The PDK used here is IHP SG13G2 with a modified .lib file: the timing, capacitance and power values were changed, while the .lef, .gds and wire RC files are unchanged. All results below are for the modified .lib, and differ from what the original PDK gives.

`src/rtl/gtech_ao22_rr_mux.sv`:
```
// Two-source round-robin arbiter feeding an AO22 data merge into a single-entry
// output holding register with a valid/ready handshake toward one consumer.
module gtech_ao22_rr_mux #(
    parameter int unsigned WIDTH = 8
) (
    input  logic             CP,
    input  logic             RST,
    input  logic             REQ0,
    input  logic [WIDTH-1:0] DATA0,
    output logic             RDY0,
    input  logic             REQ1,
    input  logic [WIDTH-1:0] DATA1,
    output logic             RDY1,
    output logic [WIDTH-1:0] Z,
    output logic             ZV,
    input  logic             ZR,
    output logic             GSRC
);

    typedef enum logic {
        EMPTY = 1'b0,
        FULL  = 1'b1
    } state_t;

    state_t           state;
    logic             pri;
    logic [WIDTH-1:0] z_q;
    logic             gsrc_q;

    logic             acc;
    logic             g0;
    logic             g1;
    logic             xfer0;
    logic             xfer1;
    logic             xfer;
    logic [WIDTH-1:0] merge;

    // Grant depends only on requests and the pointer, never on RDYx.
    always_comb begin
        acc   = (state == EMPTY) | ZR;
        g0    = REQ0 & (~REQ1 | ~pri);
        g1    = REQ1 & (~REQ0 |  pri);
        RDY0  = g0 & acc & ~RST;
        RDY1  = g1 & acc & ~RST;
        xfer0 = REQ0 & RDY0;
        xfer1 = REQ1 & RDY1;
        xfer  = xfer0 | xfer1;
        merge = (DATA0 & {WIDTH{g0}}) | (DATA1 & {WIDTH{g1}});
    end

    // Output register FSM; pointer moves to the loser only on a real transfer.
    always_ff @(posedge CP or posedge RST) begin
        if (RST) begin
            state  <= EMPTY;
            pri    <= 1'b0;
            z_q    <= '0;
            gsrc_q <= 1'b0;
        end else begin
            if (xfer) begin
                z_q    <= merge;
                gsrc_q <= xfer1;
                pri    <= xfer0;
            end
            case (state)
                EMPTY: begin
                    if (xfer) begin
                        state <= FULL;
                    end
                end
                FULL: begin
                    if (ZR && !xfer) begin
                        state <= EMPTY;
                    end
                end
                default: state <= EMPTY;
            endcase
        end
    end

    assign Z    = z_q;
    assign ZV   = (state == FULL);
    assign GSRC = gsrc_q;

endmodule

```
`config.mk`:
```
export PLATFORM = ihp-sg13g2
export DESIGN_NAME = gtech_ao22_rr_mux
export DESIGN_NICKNAME = d
export VERILOG_FILES = /design/src/rtl/gtech_ao22_rr_mux.sv
export SDC_FILE = /design/constraint.sdc
export NUM_CORES = 1
export LEC_CHECK = 0
export BUFFER_PORTS_ARGS = -buffer_cell sg13g2_buf_2
export CAP_MARGIN = 5
export CORE_AREA = 24 24 87 90
export CTS_BUF_LIST = sg13g2_buf_4 sg13g2_buf_8 sg13g2_buf_16
export DETAILED_ROUTE_END_ITERATION = 12
export DIE_AREA = 0 0 111 114
export LIB_FILES = /design/modified/sg13g2_stdcell_typ_1p20V_25C.lib
export MAX_ROUTING_LAYER = Metal4
export PLACE_DENSITY = 0.54
export SLEW_MARGIN = 20
export SYNTH_ARGS = -nofsm -noshare
export SYNTH_HDL_FRONTEND = slang
export SYNTH_SLANG_ARGS = --single-unit
```
`constraint.sdc`:
```
create_clock -name CP -period 0.9 [get_ports CP]
set_input_delay 0.09 -clock CP [delete_from_list [all_inputs] [get_ports CP]]
set_output_delay 0.09 -clock CP [all_outputs]
set_load 0.1 [all_outputs]
```
`ihp-sg13g2_excerpts/config.mk`:
```
# Some lines of ihp-sg13g2/config.mk
# A value set with ?= is a default, which the design's own settings replace.
export DONT_USE_CELLS += \
sg13g2_lgcp_1 \
sg13g2_sighold \
sg13g2_slgcp_1 \
sg13g2_dfrbp_2
export IO_PLACER_V ?= Metal2
export IO_PLACER_H ?= Metal3
export CORE_MARGIN ?= 17.5
export PLACE_DENSITY ?= 0.65
export MIN_ROUTING_LAYER    ?= Metal2
export MAX_ROUTING_LAYER    ?= Metal5
```
`ihp-sg13g2_excerpts/tech.lef`:
```
# Some lines of ihp-sg13g2/lef/sg13g2_tech.lef
LAYER Metal2
  TYPE ROUTING ;
  DIRECTION VERTICAL ;
  PITCH 0.48 ;
  WIDTH 0.20 ;
END Metal2
LAYER Metal3
  TYPE ROUTING ;
  DIRECTION HORIZONTAL ;
  PITCH 0.42 ;
  WIDTH 0.20 ;
END Metal3
LAYER Metal4
  TYPE ROUTING ;
  DIRECTION VERTICAL ;
  PITCH 0.48 ;
  WIDTH 0.20 ;
END Metal4
LAYER Metal5
  TYPE ROUTING ;
  DIRECTION HORIZONTAL ;
  PITCH 0.42 ;
  WIDTH 0.20 ;
END Metal5
# Some lines of ihp-sg13g2/lef/sg13g2_stdcell.lef
SITE CoreSite
  CLASS CORE ;
  SIZE 0.48 BY 3.78 ;
END CoreSite
```
`ihp-sg13g2_excerpts/setRC.tcl`:
```
# Some lines of ihp-sg13g2/setRC.tcl
# kohm/um and pF/um, for estimates until the routed wires are extracted.
set_layer_rc -layer Metal2 -resistance 2.53519E-03 -capacitance 1.69121E-04
set_layer_rc -layer Metal3 -resistance 1.54329E-03 -capacitance 1.82832E-04
set_layer_rc -layer Metal4 -resistance 6.31424E-04 -capacitance 1.66454E-04
set_layer_rc -layer Metal5 -resistance 6.84051E-04 -capacitance 8.57431E-05
set_wire_rc -signal -resistance 2.07259E-03 -capacitance 1.73072E-04
set_wire_rc -clock -resistance 2.48603E-03 -capacitance 1.44812E-04
```
`ihp-sg13g2_excerpts/modified/cells.lib`:
```
/* modified .lib (not the original values) */
/* Excerpt of the modified library that the flow read. Cells: for some kinds of gate, the type with
   the most instances after synthesis of run 1. It also covers part of the worst setup path after
   layout of run 1. Delay tables are given for some arcs of that path, cut to the rows and columns
   near its slews and loads. Further tables are examples, with their first few index points only.
   Other cells, attributes and tables are omitted. */
/* /design/modified/sg13g2_stdcell_typ_1p20V_25C.lib (modified) */
library (sg13g2_stdcell_typ_1p20V_25C) {
  delay_model : table_lookup;
  capacitive_load_unit (1,pf);
  leakage_power_unit : "1pW";
  time_unit : "1ns";
  voltage_unit : "1V";
  nom_voltage : 1.2;
  power_lut_template (POWER_7x7ds1) {
    variable_1 : input_transition_time;
    variable_2 : total_output_net_capacitance;
  }
  lu_table_template (TIMING_DELAY_7x7ds1) {
    variable_1 : input_net_transition;
    variable_2 : total_output_net_capacitance;
  }
  power_lut_template (passive_POWER_7x1ds1) {
    variable_1 : input_transition_time;
  }
  cell (sg13g2_a22oi_1) {
    area : 10.8486;
    cell_leakage_power : 105.537;
    pin (Y) {
      direction : "output";
      function : "!((A1*A2)+(B1*B2))";
      max_capacitance : 0.3;
      timing () {
        related_pin : "A1";
        timing_sense : negative_unate;
        timing_type : combinational;
        cell_rise (TIMING_DELAY_7x7ds1) {
          index_1 ("0.0186, 0.0966");
          index_2 ("0.001, 0.0234, 0.039");
          values ( \
            "0.0616458, 0.211527, 0.314345", \
            "0.0935119, 0.249496, 0.352739" \
          );
        }
      }
      internal_power () {
        related_pin : "B2";
        rise_power (POWER_7x7ds1) {
          index_1 ("0.0186, 0.0966");
          index_2 ("0.001, 0.0234, 0.039");
          values ( \
            "0.0021409, 0.00234306, 0.0023333", \
            "0.00192181, 0.00215598, 0.00220597" \
          );
        }
      }
    }
    pin (A1) {
      direction : "input";
      capacitance : 0.00279325;
    }
    pin (A2) {
      direction : "input";
      capacitance : 0.00278612;
    }
    pin (B1) {
      direction : "input";
      capacitance : 0.00273408;
    }
    pin (B2) {
      direction : "input";
      capacitance : 0.00271385;
    }
  }
  cell (sg13g2_and2_1) {
    area : 9.072;
    cell_leakage_power : 70.1811;
    pin (X) {
      direction : "output";
      function : "(A*B)";
      max_capacitance : 0.3;
      timing () {
        related_pin : "B";
        timing_sense : positive_unate;
        timing_type : combinational;
        cell_rise (TIMING_DELAY_7x7ds1) {
          index_1 ("0.0186, 0.0966");
          index_2 ("0.001, 0.0234, 0.039");
          values ( \
            "0.0673212, 0.132722, 0.174132", \
            "0.0966929, 0.162843, 0.204307" \
          );
        }
      }
    }
    pin (A) {
      direction : "input";
      capacitance : 0.00183064;
    }
    pin (B) {
      direction : "input";
      capacitance : 0.00182601;
    }
  }
  cell (sg13g2_buf_2) {
    area : 9.072;
    pin (X) {
      direction : "output";
      function : "A";
      max_capacitance : 0.6;
      timing () {
        related_pin : "A";
        timing_sense : positive_unate;
        timing_type : combinational;
        cell_rise (TIMING_DELAY_7x7ds1) {
          index_1 ("0.0186, 0.0966");
          index_2 ("0.078, 0.1296");
          values ( \
            "0.125776, 0.179019", \
            "0.154246, 0.207452" \
          );
        }
      }
    }
    pin (A) {
      direction : "input";
      capacitance : 0.00180729;
    }
  }
  cell (sg13g2_buf_8) {
    area : 23.5872;
    cell_leakage_power : 367.126;
    pin (X) {
      direction : "output";
      function : "A";
      max_capacitance : 2.4;
    }
    pin (A) {
      direction : "input";
      capacitance : 0.00591039;
    }
  }
  cell (sg13g2_dfrbpq_1) {
    area : 48.9888;
    cell_leakage_power : 393.097;
    pin (Q) {
      direction : "output";
      function : "IQ";
      max_capacitance : 0.3;
      timing () {
        related_pin : "CLK";
        timing_sense : non_unate;
        timing_type : rising_edge;
        cell_rise (TIMING_DELAY_7x7ds1) {
          index_1 ("0.0186, 0.0966, 0.174");
          index_2 ("0.001, 0.0234");
          values ( \
            "0.101603, 0.144011", \
            "0.126024, 0.168806", \
            "0.142709, 0.185413" \
          );
        }
      }
    }
    pin (CLK) {
      direction : "input";
      capacitance : 0.00243732;
      internal_power () {
        rise_power (passive_POWER_7x1ds1) {
          index_1 ("0.0186, 0.0966");
          values ( \
            "0.0079537, 0.00767556" \
          );
        }
      }
    }
    pin (D) {
      direction : "input";
      capacitance : 0.00124927;
    }
    pin (RESET_B) {
      direction : "input";
      capacitance : 0.00447626;
    }
    ff (IQ,IQN) {
      clear : "RESET_B'";
      clocked_on : "CLK";
      next_state : "D";
    }
  }
  cell (sg13g2_inv_1) {
    area : 5.4432;
    cell_leakage_power : 32.7617;
    pin (Y) {
      direction : "output";
      function : "!(A)";
      max_capacitance : 0.3;
      timing () {
        related_pin : "A";
        timing_sense : negative_unate;
        timing_type : combinational;
        cell_rise (TIMING_DELAY_7x7ds1) {
          index_1 ("0.0186, 0.0966, 0.174");
          index_2 ("0.001, 0.0234");
          values ( \
            "0.0156292, 0.0645216", \
            "0.0302734, 0.096808", \
            "0.0375891, 0.122383" \
          );
        }
      }
    }
    pin (A) {
      direction : "input";
      capacitance : 0.0029248;
    }
  }
  cell (sg13g2_nand2b_1) {
    area : 9.072;
    cell_leakage_power : 82.3155;
    pin (Y) {
      direction : "output";
      function : "!(!A_N*B)";
      max_capacitance : 0.3;
      timing () {
        related_pin : "A_N";
        timing_sense : positive_unate;
        timing_type : combinational;
        cell_rise (TIMING_DELAY_7x7ds1) {
          index_1 ("0.0186, 0.0966, 0.174");
          index_2 ("0.001, 0.0234, 0.039");
          values ( \
            "0.041151, 0.0928748, 0.127256", \
            "0.0674985, 0.119673, 0.154202", \
            "0.0841153, 0.136767, 0.171242" \
          );
        }
      }
    }
    pin (A_N) {
      direction : "input";
      capacitance : 0.00235429;
    }
    pin (B) {
      direction : "input";
      capacitance : 0.00317664;
    }
  }
  cell (sg13g2_nor2_1) {
    area : 7.2576;
    cell_leakage_power : 44.7787;
    pin (Y) {
      direction : "output";
      function : "!(A+B)";
      max_capacitance : 0.3;
      internal_power () {
        related_pin : "B";
        rise_power (POWER_7x7ds1) {
          index_1 ("0.0186, 0.0966, 0.174");
          index_2 ("0.001, 0.0234");
          values ( \
            "0.00199674, 0.00237021", \
            "0.00192217, 0.00214379", \
            "0.00205991, 0.00212402" \
          );
        }
      }
    }
    pin (A) {
      direction : "input";
      capacitance : 0.00246295;
    }
    pin (B) {
      direction : "input";
      capacitance : 0.00236444;
    }
  }
  cell (sg13g2_nor2b_2) {
    area : 12.7008;
    pin (Y) {
      direction : "output";
      function : "!(A+!B_N)";
      max_capacitance : 0.6;
      timing () {
        related_pin : "B_N";
        timing_sense : positive_unate;
        timing_type : combinational;
        cell_rise (TIMING_DELAY_7x7ds1) {
          index_1 ("0.0186, 0.0966");
          index_2 ("0.001, 0.0468");
          values ( \
            "0.0518478, 0.141228", \
            "0.0769454, 0.166404" \
          );
        }
      }
    }
    pin (A) {
      direction : "input";
      capacitance : 0.00459404;
    }
    pin (B_N) {
      direction : "input";
      capacitance : 0.00217118;
    }
  }
  cell (sg13g2_o21ai_1) {
    area : 9.072;
    cell_leakage_power : 94.98;
    pin (Y) {
      direction : "output";
      function : "!((A1+A2)*B1)";
      max_capacitance : 0.3;
      timing () {
        related_pin : "A1";
        timing_sense : negative_unate;
        timing_type : combinational;
        cell_rise (TIMING_DELAY_7x7ds1) {
          index_1 ("0.0186, 0.0966");
          index_2 ("0.001, 0.0234");
          values ( \
            "0.0601573, 0.201264", \
            "0.0858135, 0.230429" \
          );
        }
      }
    }
    pin (A1) {
      direction : "input";
      capacitance : 0.0032704;
    }
    pin (A2) {
      direction : "input";
      capacitance : 0.00324038;
    }
    pin (B1) {
      direction : "input";
      capacitance : 0.00311334;
    }
  }
  cell (sg13g2_or2_1) {
    area : 9.072;
    cell_leakage_power : 58.5964;
    pin (X) {
      direction : "output";
      function : "(A+B)";
      max_capacitance : 0.3;
      timing () {
        related_pin : "A";
        timing_sense : positive_unate;
        timing_type : combinational;
        cell_rise (TIMING_DELAY_7x7ds1) {
          index_1 ("0.0186, 0.0966");
          index_2 ("0.001, 0.0234, 0.039");
          values ( \
            "0.047348, 0.102766, 0.13925", \
            "0.0785655, 0.134424, 0.170952" \
          );
        }
      }
    }
    pin (A) {
      direction : "input";
      capacitance : 0.00261688;
    }
    pin (B) {
      direction : "input";
      capacitance : 0.00243495;
    }
  }
}
```
(results with the modified .lib)
**Word-level counts from Yosys, hierarchy flattened**

Cells that the tools add are included.

- Muxes and demuxes: 3
- Bitwise logic cells: 20
- Reduce and logical (&&, ||, !) cells: 2

Operators with widths:

| operator | number |
|---|---|
| $and 8x8->8 | 2 |
| $and 1x1->1 | 8 |
| $or 8x8->8 | 1 |
| $not 1->1 | 5 |
| $or 1x1->1 | 4 |
| $mux 1 | 2 |
| $pmux 1 s2 | 1 |
| $logic_and 1x1->1 | 1 |
| $logic_not 1->1 | 1 |

- Bits in registers: 11

**Depth between registers and ports, before layout**

Gate-level depths: netlist of run 1.

- Depth in word-level cells: 11
- Mapped depth: 5

**Worst setup path before layout of run 1**

No wires, ideal clock.

- Kind: register to register
- Start point: register state, in the netlist ZV
- End point: register gsrc_q, in the netlist GSRC
- Stages on the path, launching flop included: 5
- Arrival time: 1.047 ns
- Slack: -0.228 ns
- Period minus slack after synthesis: 1.128 ns
- Path through: dfrbpq_1 > nor2b_1 > or2_1 > nor2b_1 > a21o_1

- Longest elaborated chain between the ends: 6
- Elaborated cells between the ends (all ways): 9
- Classes of those cells: bitwise (9)

RTL lines:

| what | line | source |
|---|---|---|
| from (decl) | 25 | `state_t state;` |
| from (signal assigned) | 54 | `state <= EMPTY;` |
| from (signal assigned) | 67 | `state <= FULL;` |
| from (signal assigned) | 72 | `state <= EMPTY;` |
| $not 1->1 * | - |  |
| $or 1x1->1 * | 40 | `acc = (state == EMPTY) \| ZR;` |
| $and 1x1->1 * (2 in a row) | 44 | `RDY1 = g1 & acc & ~RST;` |
| via RDY1 | 13 | `output logic RDY1,` |
| $and 1x1->1 * | 46 | `xfer1 = REQ1 & RDY1;` |
| $or 1x1->1 | 47 | `xfer = xfer0 \| xfer1;` |
| to (signal assigned) | 61 | `gsrc_q <= xfer1;` |
| to (decl) | 28 | `logic gsrc_q;` |

The timed path passes the listed nets; every way through them passes the cells marked *.
A chain may end at the register's enable or synchronous reset.

**Worst setup path in the final report of run 1**

- Start point: register pri
- End point: output RDY1

- Longest elaborated chain between the ends: 4

RTL lines:

| what | line | source |
|---|---|---|
| from (decl) | 26 | `logic pri;` |
| from (signal assigned) | 62 | `pri <= xfer0;` |
| $or 1x1->1 | 42 | `g1 = REQ1 & (~REQ0 \| pri);` |
| $and 1x1->1 | 42 |  |
| $and 1x1->1 (2 in a row) | 44 |  |
| to (decl) | 13 |  |

Every way passes these cells.

**The excerpt's cells in the synthesized netlist of run 1**

Cells by type:

| cell type | number | area (um^2) |
|---|---|---|
| dfrbpq_1 | 11 | 538.9 |
| nor2_1 | 9 | 65.3 |
| a22oi_1 | 8 | 86.8 |
| inv_1 | 3 | 16.3 |
| nand2b_1 | 2 | 18.1 |
| o21ai_1 | 2 | 18.1 |
| or2_1 | 2 | 18.1 |
| buf_8 | 1 | 23.6 |
| and2_1 | 1 | 9.1 |
| buf_2 | 1 | 9.1 |
| types not in the excerpt (6) | 14 | 145.2 |
| total | 54 | 948.6 |

**Worst setup path after layout of run 1, arc by arc**

Loads are pin plus wire capacitance. Wire resistance can move a delay away from a plain table lookup.

- Kind: register to output
- Launch clock arrival: 0.1179 ns

Arc by arc:

| cell type | arc | edges | input wire delay (ns) | input transition (ns) | fanout | output load (pF) | arc delay (ns) | output arrival (ns) |
|---|---|---|---|---|---|---|---|---|
| dfrbpq_1 | CLK to Q | rise to rise | 0.0000 | 0.0308 | 3 | 0.0135 | 0.1290 | 0.2469 |
| nand2b_1 | A_N to Y | rise to rise | 0.0000 | 0.0412 | 2 | 0.0070 | 0.0627 | 0.3097 |
| and2_1 | B to X | rise to rise | 0.0000 | 0.0343 | 5 | 0.0206 | 0.1305 | 0.4402 |
| nor2b_2 | B_N to Y | rise to rise | 0.0001 | 0.0889 | 2 | 0.0071 | 0.0863 | 0.5266 |
| buf_2 | A to X | rise to rise | 0.0001 | 0.0348 | 1 | 0.1052 | 0.1585 | 0.6851 |

- Arrival time: 0.6869 ns
- Required time: 0.8100 ns
- Slack: 0.1231 ns

(results with the modified .lib)
==> results of run 1 <==
final timing paths:
check                                  from                to  slack [ns]  depth (start not counted)
min                                    REQ0   pri$_DFFE_PP0P_        0.14                          3
min reg2reg                Z[3]$_DFFE_PP0P_  Z[3]$_DFFE_PP0P_        0.20                          2
min in group asynchronous               RST      ZV$_DFF_PP0_        0.19                          2
max                         pri$_DFFE_PP0P_              RDY1        0.12                          4
max reg2reg                 pri$_DFFE_PP0P_  Z[0]$_DFFE_PP0P_        0.20                          5
max in group asynchronous               RST  GSRC$_DFFE_PP0P_        0.55                          3
per-layer routing:
| metal | vias up | GRT usage [%] | wire length [um] | share of wire [%] |
|---|---|---|---|---|
| Metal5 | - | - | 0 | 0 |
| Metal2 | 216 | 7.019 | 1290 | 51 |
| Metal4 | 0 | 0 | 0 | 0 |
| Metal1 | 275 | - | - | - |
| Metal3 | 0 | 4.803 | 1250 | 49 |
power by group through the flow:
stage | sequential [mW] | clock, mW | combinational, mW
final | 0.588 | 0.197 | 0.521
after CTS | 0.589 | 0.201 | 0.529
after floorplan | 0.891 | 0 | 0.121
after detailed placement | 0.590 | 0 | 0.530
after global routing | 0.595 | 0.224 | 0.555
after global placement | 0.590 | 0 | 0.525
area by class of cell:
class / instances / area (um2) / area share (%)
Sequential cell: 11 / 538.9 / 41.31
Timing Repair Buffer: 37 / 326.6 / 25.03
Clock buffer: 4 / 58.06 / 4.451
Multi-Input combinational cell: 37 / 353.8 / 27.12
Inverter: 4 / 27.22 / 2.086
worst max-delay path: stages (launching register included):
cell and delay (ns):
dfrbpq_1 0.13, nand2b_1 0.06, and2_1 0.13, nor2b_2 0.09, buf_2 0.16
synthesized netlist by cell type, drive strengths merged:
master / number / area share, %
o21ai: 2 / 1.9
inv: 4 / 2.9
nor2b: 2 / 1.9
buf: 2 / 3.4
nor3: 1 / 1.7
nor2: 9 / 6.9
dfrbpq: 11 / 57
a22oi: 8 / 9.1
nand2b: 2 / 1.9
or2: 2 / 1.9
a21o: 1 / 1.3
and2: 1 / 0.96
a21oi: 9 / 9.2
flip-flops by register name (all words and copies together), names as in the netlist:
name / count
Z: 8
GSRC: 1
ZV: 1
pri: 1
through the flow:
step                total power [mW]  utilization [%]
global placement               1.116            32.78
global route                   1.374            34.30
CTS                            1.320            34.30
finish                         1.306            34.30
detailed placement             1.120            32.78
floorplan                      1.012                -
kinds of logic after synthesis:
| group | Yosys count | share of synthesized area (%) |
|---|---|---|
| AOI/OAI and AO/OA | 20 | 21.58 |
| and+or+nand+nor | 17 | 15.30 |
| DFF | 11 | 56.81 |
| buffers and inverters | 6 | 6.312 |
==> flow_summary.ini, run 1 <==
[global_routing]
grt_first_pass_wirelength_um = 3794
grt_pass1_vias = 581
grtUsageTotal_pct = 4.032
antenna_found_initial = 0
grt_max_degree = 9
overflow = 0

[critical_path]
path_max_fanout = 5
cp.arrival_ns = 0.69
critPathKind = register to primary output
end_kind = primary output
worstSetupStartpointType = register
required_ns = 0.81

[clock_network]
cts_hold_buf = 0
cts_resized = 0
cts_setup_buffers = 0
insertion_delay_ns = 0.12
path_clk_slew_ns = 0.03
cts-buffers-inserted = 3
cts_sinks = 11
cts_tree = built
root_buffer = buf_4
htree_levels = 1
cts_buffer_depth = 2

[placement]
io_buffers = 32
post-place-ws_ns = 0.1982
hpwl_um = 2194
place_congestion = 0.6552
place_area_um2 = 1246
dp.cells = 89

[sta]
worst_slack_ns = 0.1231
hold_violations = 0
period_needed_ns = 0.7769
clock.fmax_ghz = 1.287
setup_viol = 0
slew_viol_final = 0
rsz0062_at_grt = false
slew_headroom_pct = 93.53
drv_fanout = 0
tns_ns = 0
fin_crit_sh_pct = 86.32
fin_hold_ws_ns = 0.1379
tightest_slew_ns = 0.1623
fin_worst_skew_ns = 0.001262

[power_and_ir_drop]
ir_worst_vdd_v = 0.004333
intPower_mw = 0.7577
p_sw_share_pct = 41.98
power_frac_seq_pct = 45.0
clockPowerShare_pct = 15.1
p_sw_mw = 0.5484
powerDensity_nw_per_um2 = 1001
comb_power_share_pct = 39.9
power.leakage_nw = 128.9

[synth]
yosys_warnings = 1
syn_nets = 75
synth.distinct_cells = 16
yosysSeqAreaShare_pct = 56.81
ys_ff_latch = 11
netlist_area_um2 = 948.9
avgSynthCellArea_um2 = 17.57
syn_inst = 54

[die]
rows = 16
core_um2 = 3803
tap-cell-count = 0
fp.dieW_um = 111
die_area_um2 = 12650
start_util_pct = 24.95
die_y_um = 114
io_pins = 33

[final_layout]
fin_nets = 115
finalNonFillerCells = 93
final_cell_mix = 32 x buf_2, 11 x dfrbpq_1, 9 x nor2_1, 8 x a22oi_1, 8 x a21oi_1
nFillCells = 266
mostFrequentLayoutCell = buf_2
finalInstanceArea_um2 = 1305
diodes = 0
area_growth_pct = 37.48
drive_gt1_share_pct = 43.01

[route]
detail-route-antenna-nets = 0
finalWirelength_um = 2540
wire_per_inst_um = 27.31
post-route-drc-count = 0
viasPerCell = 5.280
drtIter0Drc = 15
dr.pass1.iters = 4
vias = 491

[hold_path]
hold_class = primary input to register

[flow_run]
drv_cap = 0

[status]
outcome = completed
No activity file was read; power rests on OpenSTA's default activity.
==> inputs of run 2 (changes only) <==
==> constraint.sdc (replaced) <==
create_clock -name CP -period 0.8 [get_ports CP]
set_input_delay 0.08 -clock CP [delete_from_list [all_inputs] [get_ports CP]]
set_output_delay 0.08 -clock CP [all_outputs]
set_load 0.1 [all_outputs]
(results with the modified .lib)
==> run 2 against run 1 <==
  * Clock skew rose by 0.00055 ns
  * Worst hold slack got worse by 0.0079 ns
  * Global-route usage is 0.092 points lower
  * Sequential power is 13% higher
  * Via count increased by 3.1%
  * Largest power group unchanged
  * Clock-buffer cell count is the same
  * Register-to-register slack worse by 0.10 ns
  * Routed wire length increased by 2.6%
==> flow_summary.ini, run 2 (synthesis gave the netlist of run 1 again) <==
[final_layout]
final_cell_mix = 30 x buf_2, 10 x dfrbpq_1, 9 x nor2_1, 8 x a22oi_1, 8 x a21oi_1
finalNonFillerCells = 93
fin_nets = 115
finalInstanceArea_um2 = 1319
drive_gt1_share_pct = 45.16
mostFrequentLayoutCell = buf_2
largest_register_ffs = 8
area_growth_pct = 39.01
diodes = 0

[global_routing]
overflow = 0
grtUsageTotal_pct = 3.940
grt_pass1_vias = 537
grt_max_degree = 9
grt_first_pass_wirelength_um = 3729
antenna_found_initial = 0

[critical_path]
worstSetupStartpointType = register
required_ns = 0.72
end_kind = primary output
path_max_fanout = 7
cp.arrival_ns = 0.66
critPathKind = register to primary output

[sta]
drv_fanout = 0
fin_crit_sh_pct = 92.52
clock.fmax_ghz = 1.351
fin_worst_skew_ns = 0.001809
hold_violations = 0
tns_ns = 0
setup_viol = 0
period_needed_ns = 0.7401
rsz0062_at_grt = false
slew_viol_final = 0
tightest_slew_ns = 0.1613
slew_headroom_pct = 93.57

[die]
core_um2 = 3803
start_util_pct = 24.95
rows = 16
io_pins = 33
die_area_um2 = 12650
die_y_um = 114
fp.dieW_um = 111
tap-cell-count = 0

[power_and_ir_drop]
clockPowerShare_pct = 15.2
p_sw_mw = 0.6225
comb_power_share_pct = 40.1
power.leakage_nw = 129.2
p_sw_share_pct = 42.07
ir_worst_vdd_v = 0.005562
powerDensity_nw_per_um2 = 1122
intPower_mw = 0.8570
power_mw = 1.480
power_frac_seq_pct = 44.7

[clock_network]
insertion_delay_ns = 0.12
htree_levels = 1
cts_tree = built
cts-buffers-inserted = 3
cts_sinks = 11
cts_buffer_depth = 2
root_buffer = buf_4
path_clk_slew_ns = 0.03

[status]
outcome = completed

[placement]
hpwl_um = 2206
dp.cells = 89
place_area_um2 = 1248
io_buffers = 32
place_congestion = 0.6560

[route]
route.metal3.wl_um = 1223
drtIter0Drc = 29
vias = 506
wire_per_inst_um = 28.01
viasPerCell = 5.441
dr.pass1.iters = 4
post-route-drc-count = 0
drt-metal2-wl_um = 1343
metal4_wirelength_um = 38
detail-route-antenna-nets = 0
finalWirelength_um = 2605

[hold_path]
hold_class = primary input to register

[flow_run]
drv_cap = 0
## run 2: worst paths after layout
kind | start | to | slack [ns] | depth (start not counted)
setup / recovery | pri$_DFFE_PP0P_ | RDY1 | 0.06 | 4
hold / removal | RST | ZV$_DFF_PP0_ | 0.13 | 3
setup reg to reg | pri$_DFFE_PP0P_ | Z[3]$_DFFE_PP0P_ | 0.10 | 5
hold reg to reg | Z[2]$_DFFE_PP0P_ | Z[2]$_DFFE_PP0P_ | 0.20 | 2
max in group asynchronous | RST | GSRC$_DFFE_PP0P_ | 0.45 | 3
min in group asynchronous | RST | ZV$_DFF_PP0_ | 0.21 | 2
## run 2: metrics by stage
stage	setup WS, ns	utilization, %	hold slack (ns)
floorplan	-0.01696	-	0.1679
global placement	0.1190	32.82	0.1940
detailed placement	0.09972	32.82	0.1961
CTS	0.02185	34.49	0.1267
global route	0.01514	34.69	0.1399
finish	0.05988	34.69	0.1300
## run 2: worst max-delay path: stages, from the launching register on
cell and delay [ns]:
dfrbpq_1 0.13, nand2b_1 0.07, and2_2 0.14, nor2b_2 0.08
buf_4 0.12
## run 2: power groups by stage
| stage | clock [mW] | combinational [mW] | sequential (mW) |
|---|---|---|---|
| global placement | 0 | 0.591 | 0.665 |
| detailed placement | 0 | 0.596 | 0.664 |
| finish | 0.225 | 0.593 | 0.662 |
| global route | 0.252 | 0.627 | 0.670 |
| CTS | 0.233 | 0.597 | 0.663 |
| floorplan | 0 | 0.136 | 1.00 |
## run 2: final cells by class
| type | count | area (um2) |
|---|---|---|
| Fill cell | 260 | 2484 |
| Sequential cell | 11 | 540.7 |
| Multi-Input combinational cell | 37 | 355.6 |
| Timing Repair Buffer | 37 | 337.5 |
| Clock buffer | 4 | 58.06 |
| Inverter | 4 | 27.22 |
## run 2: repair_timing
action | in CTS | in global routing
hold buffers | 0 | 0
resized for setup | 1 | 2
setup buffers | 0 | 0
endpoints found under the setup margin | 1 | 3
## run 2: layer usage
metal | up-vias | part of all wire, % | GRT usage, %
Metal5 | - | 0 | -
Metal4 | 0 | 1.5 | 0
Metal3 | 8 | 47 | 4.774
Metal2 | 224 | 52 | 6.749
Metal1 | 274 | - | -
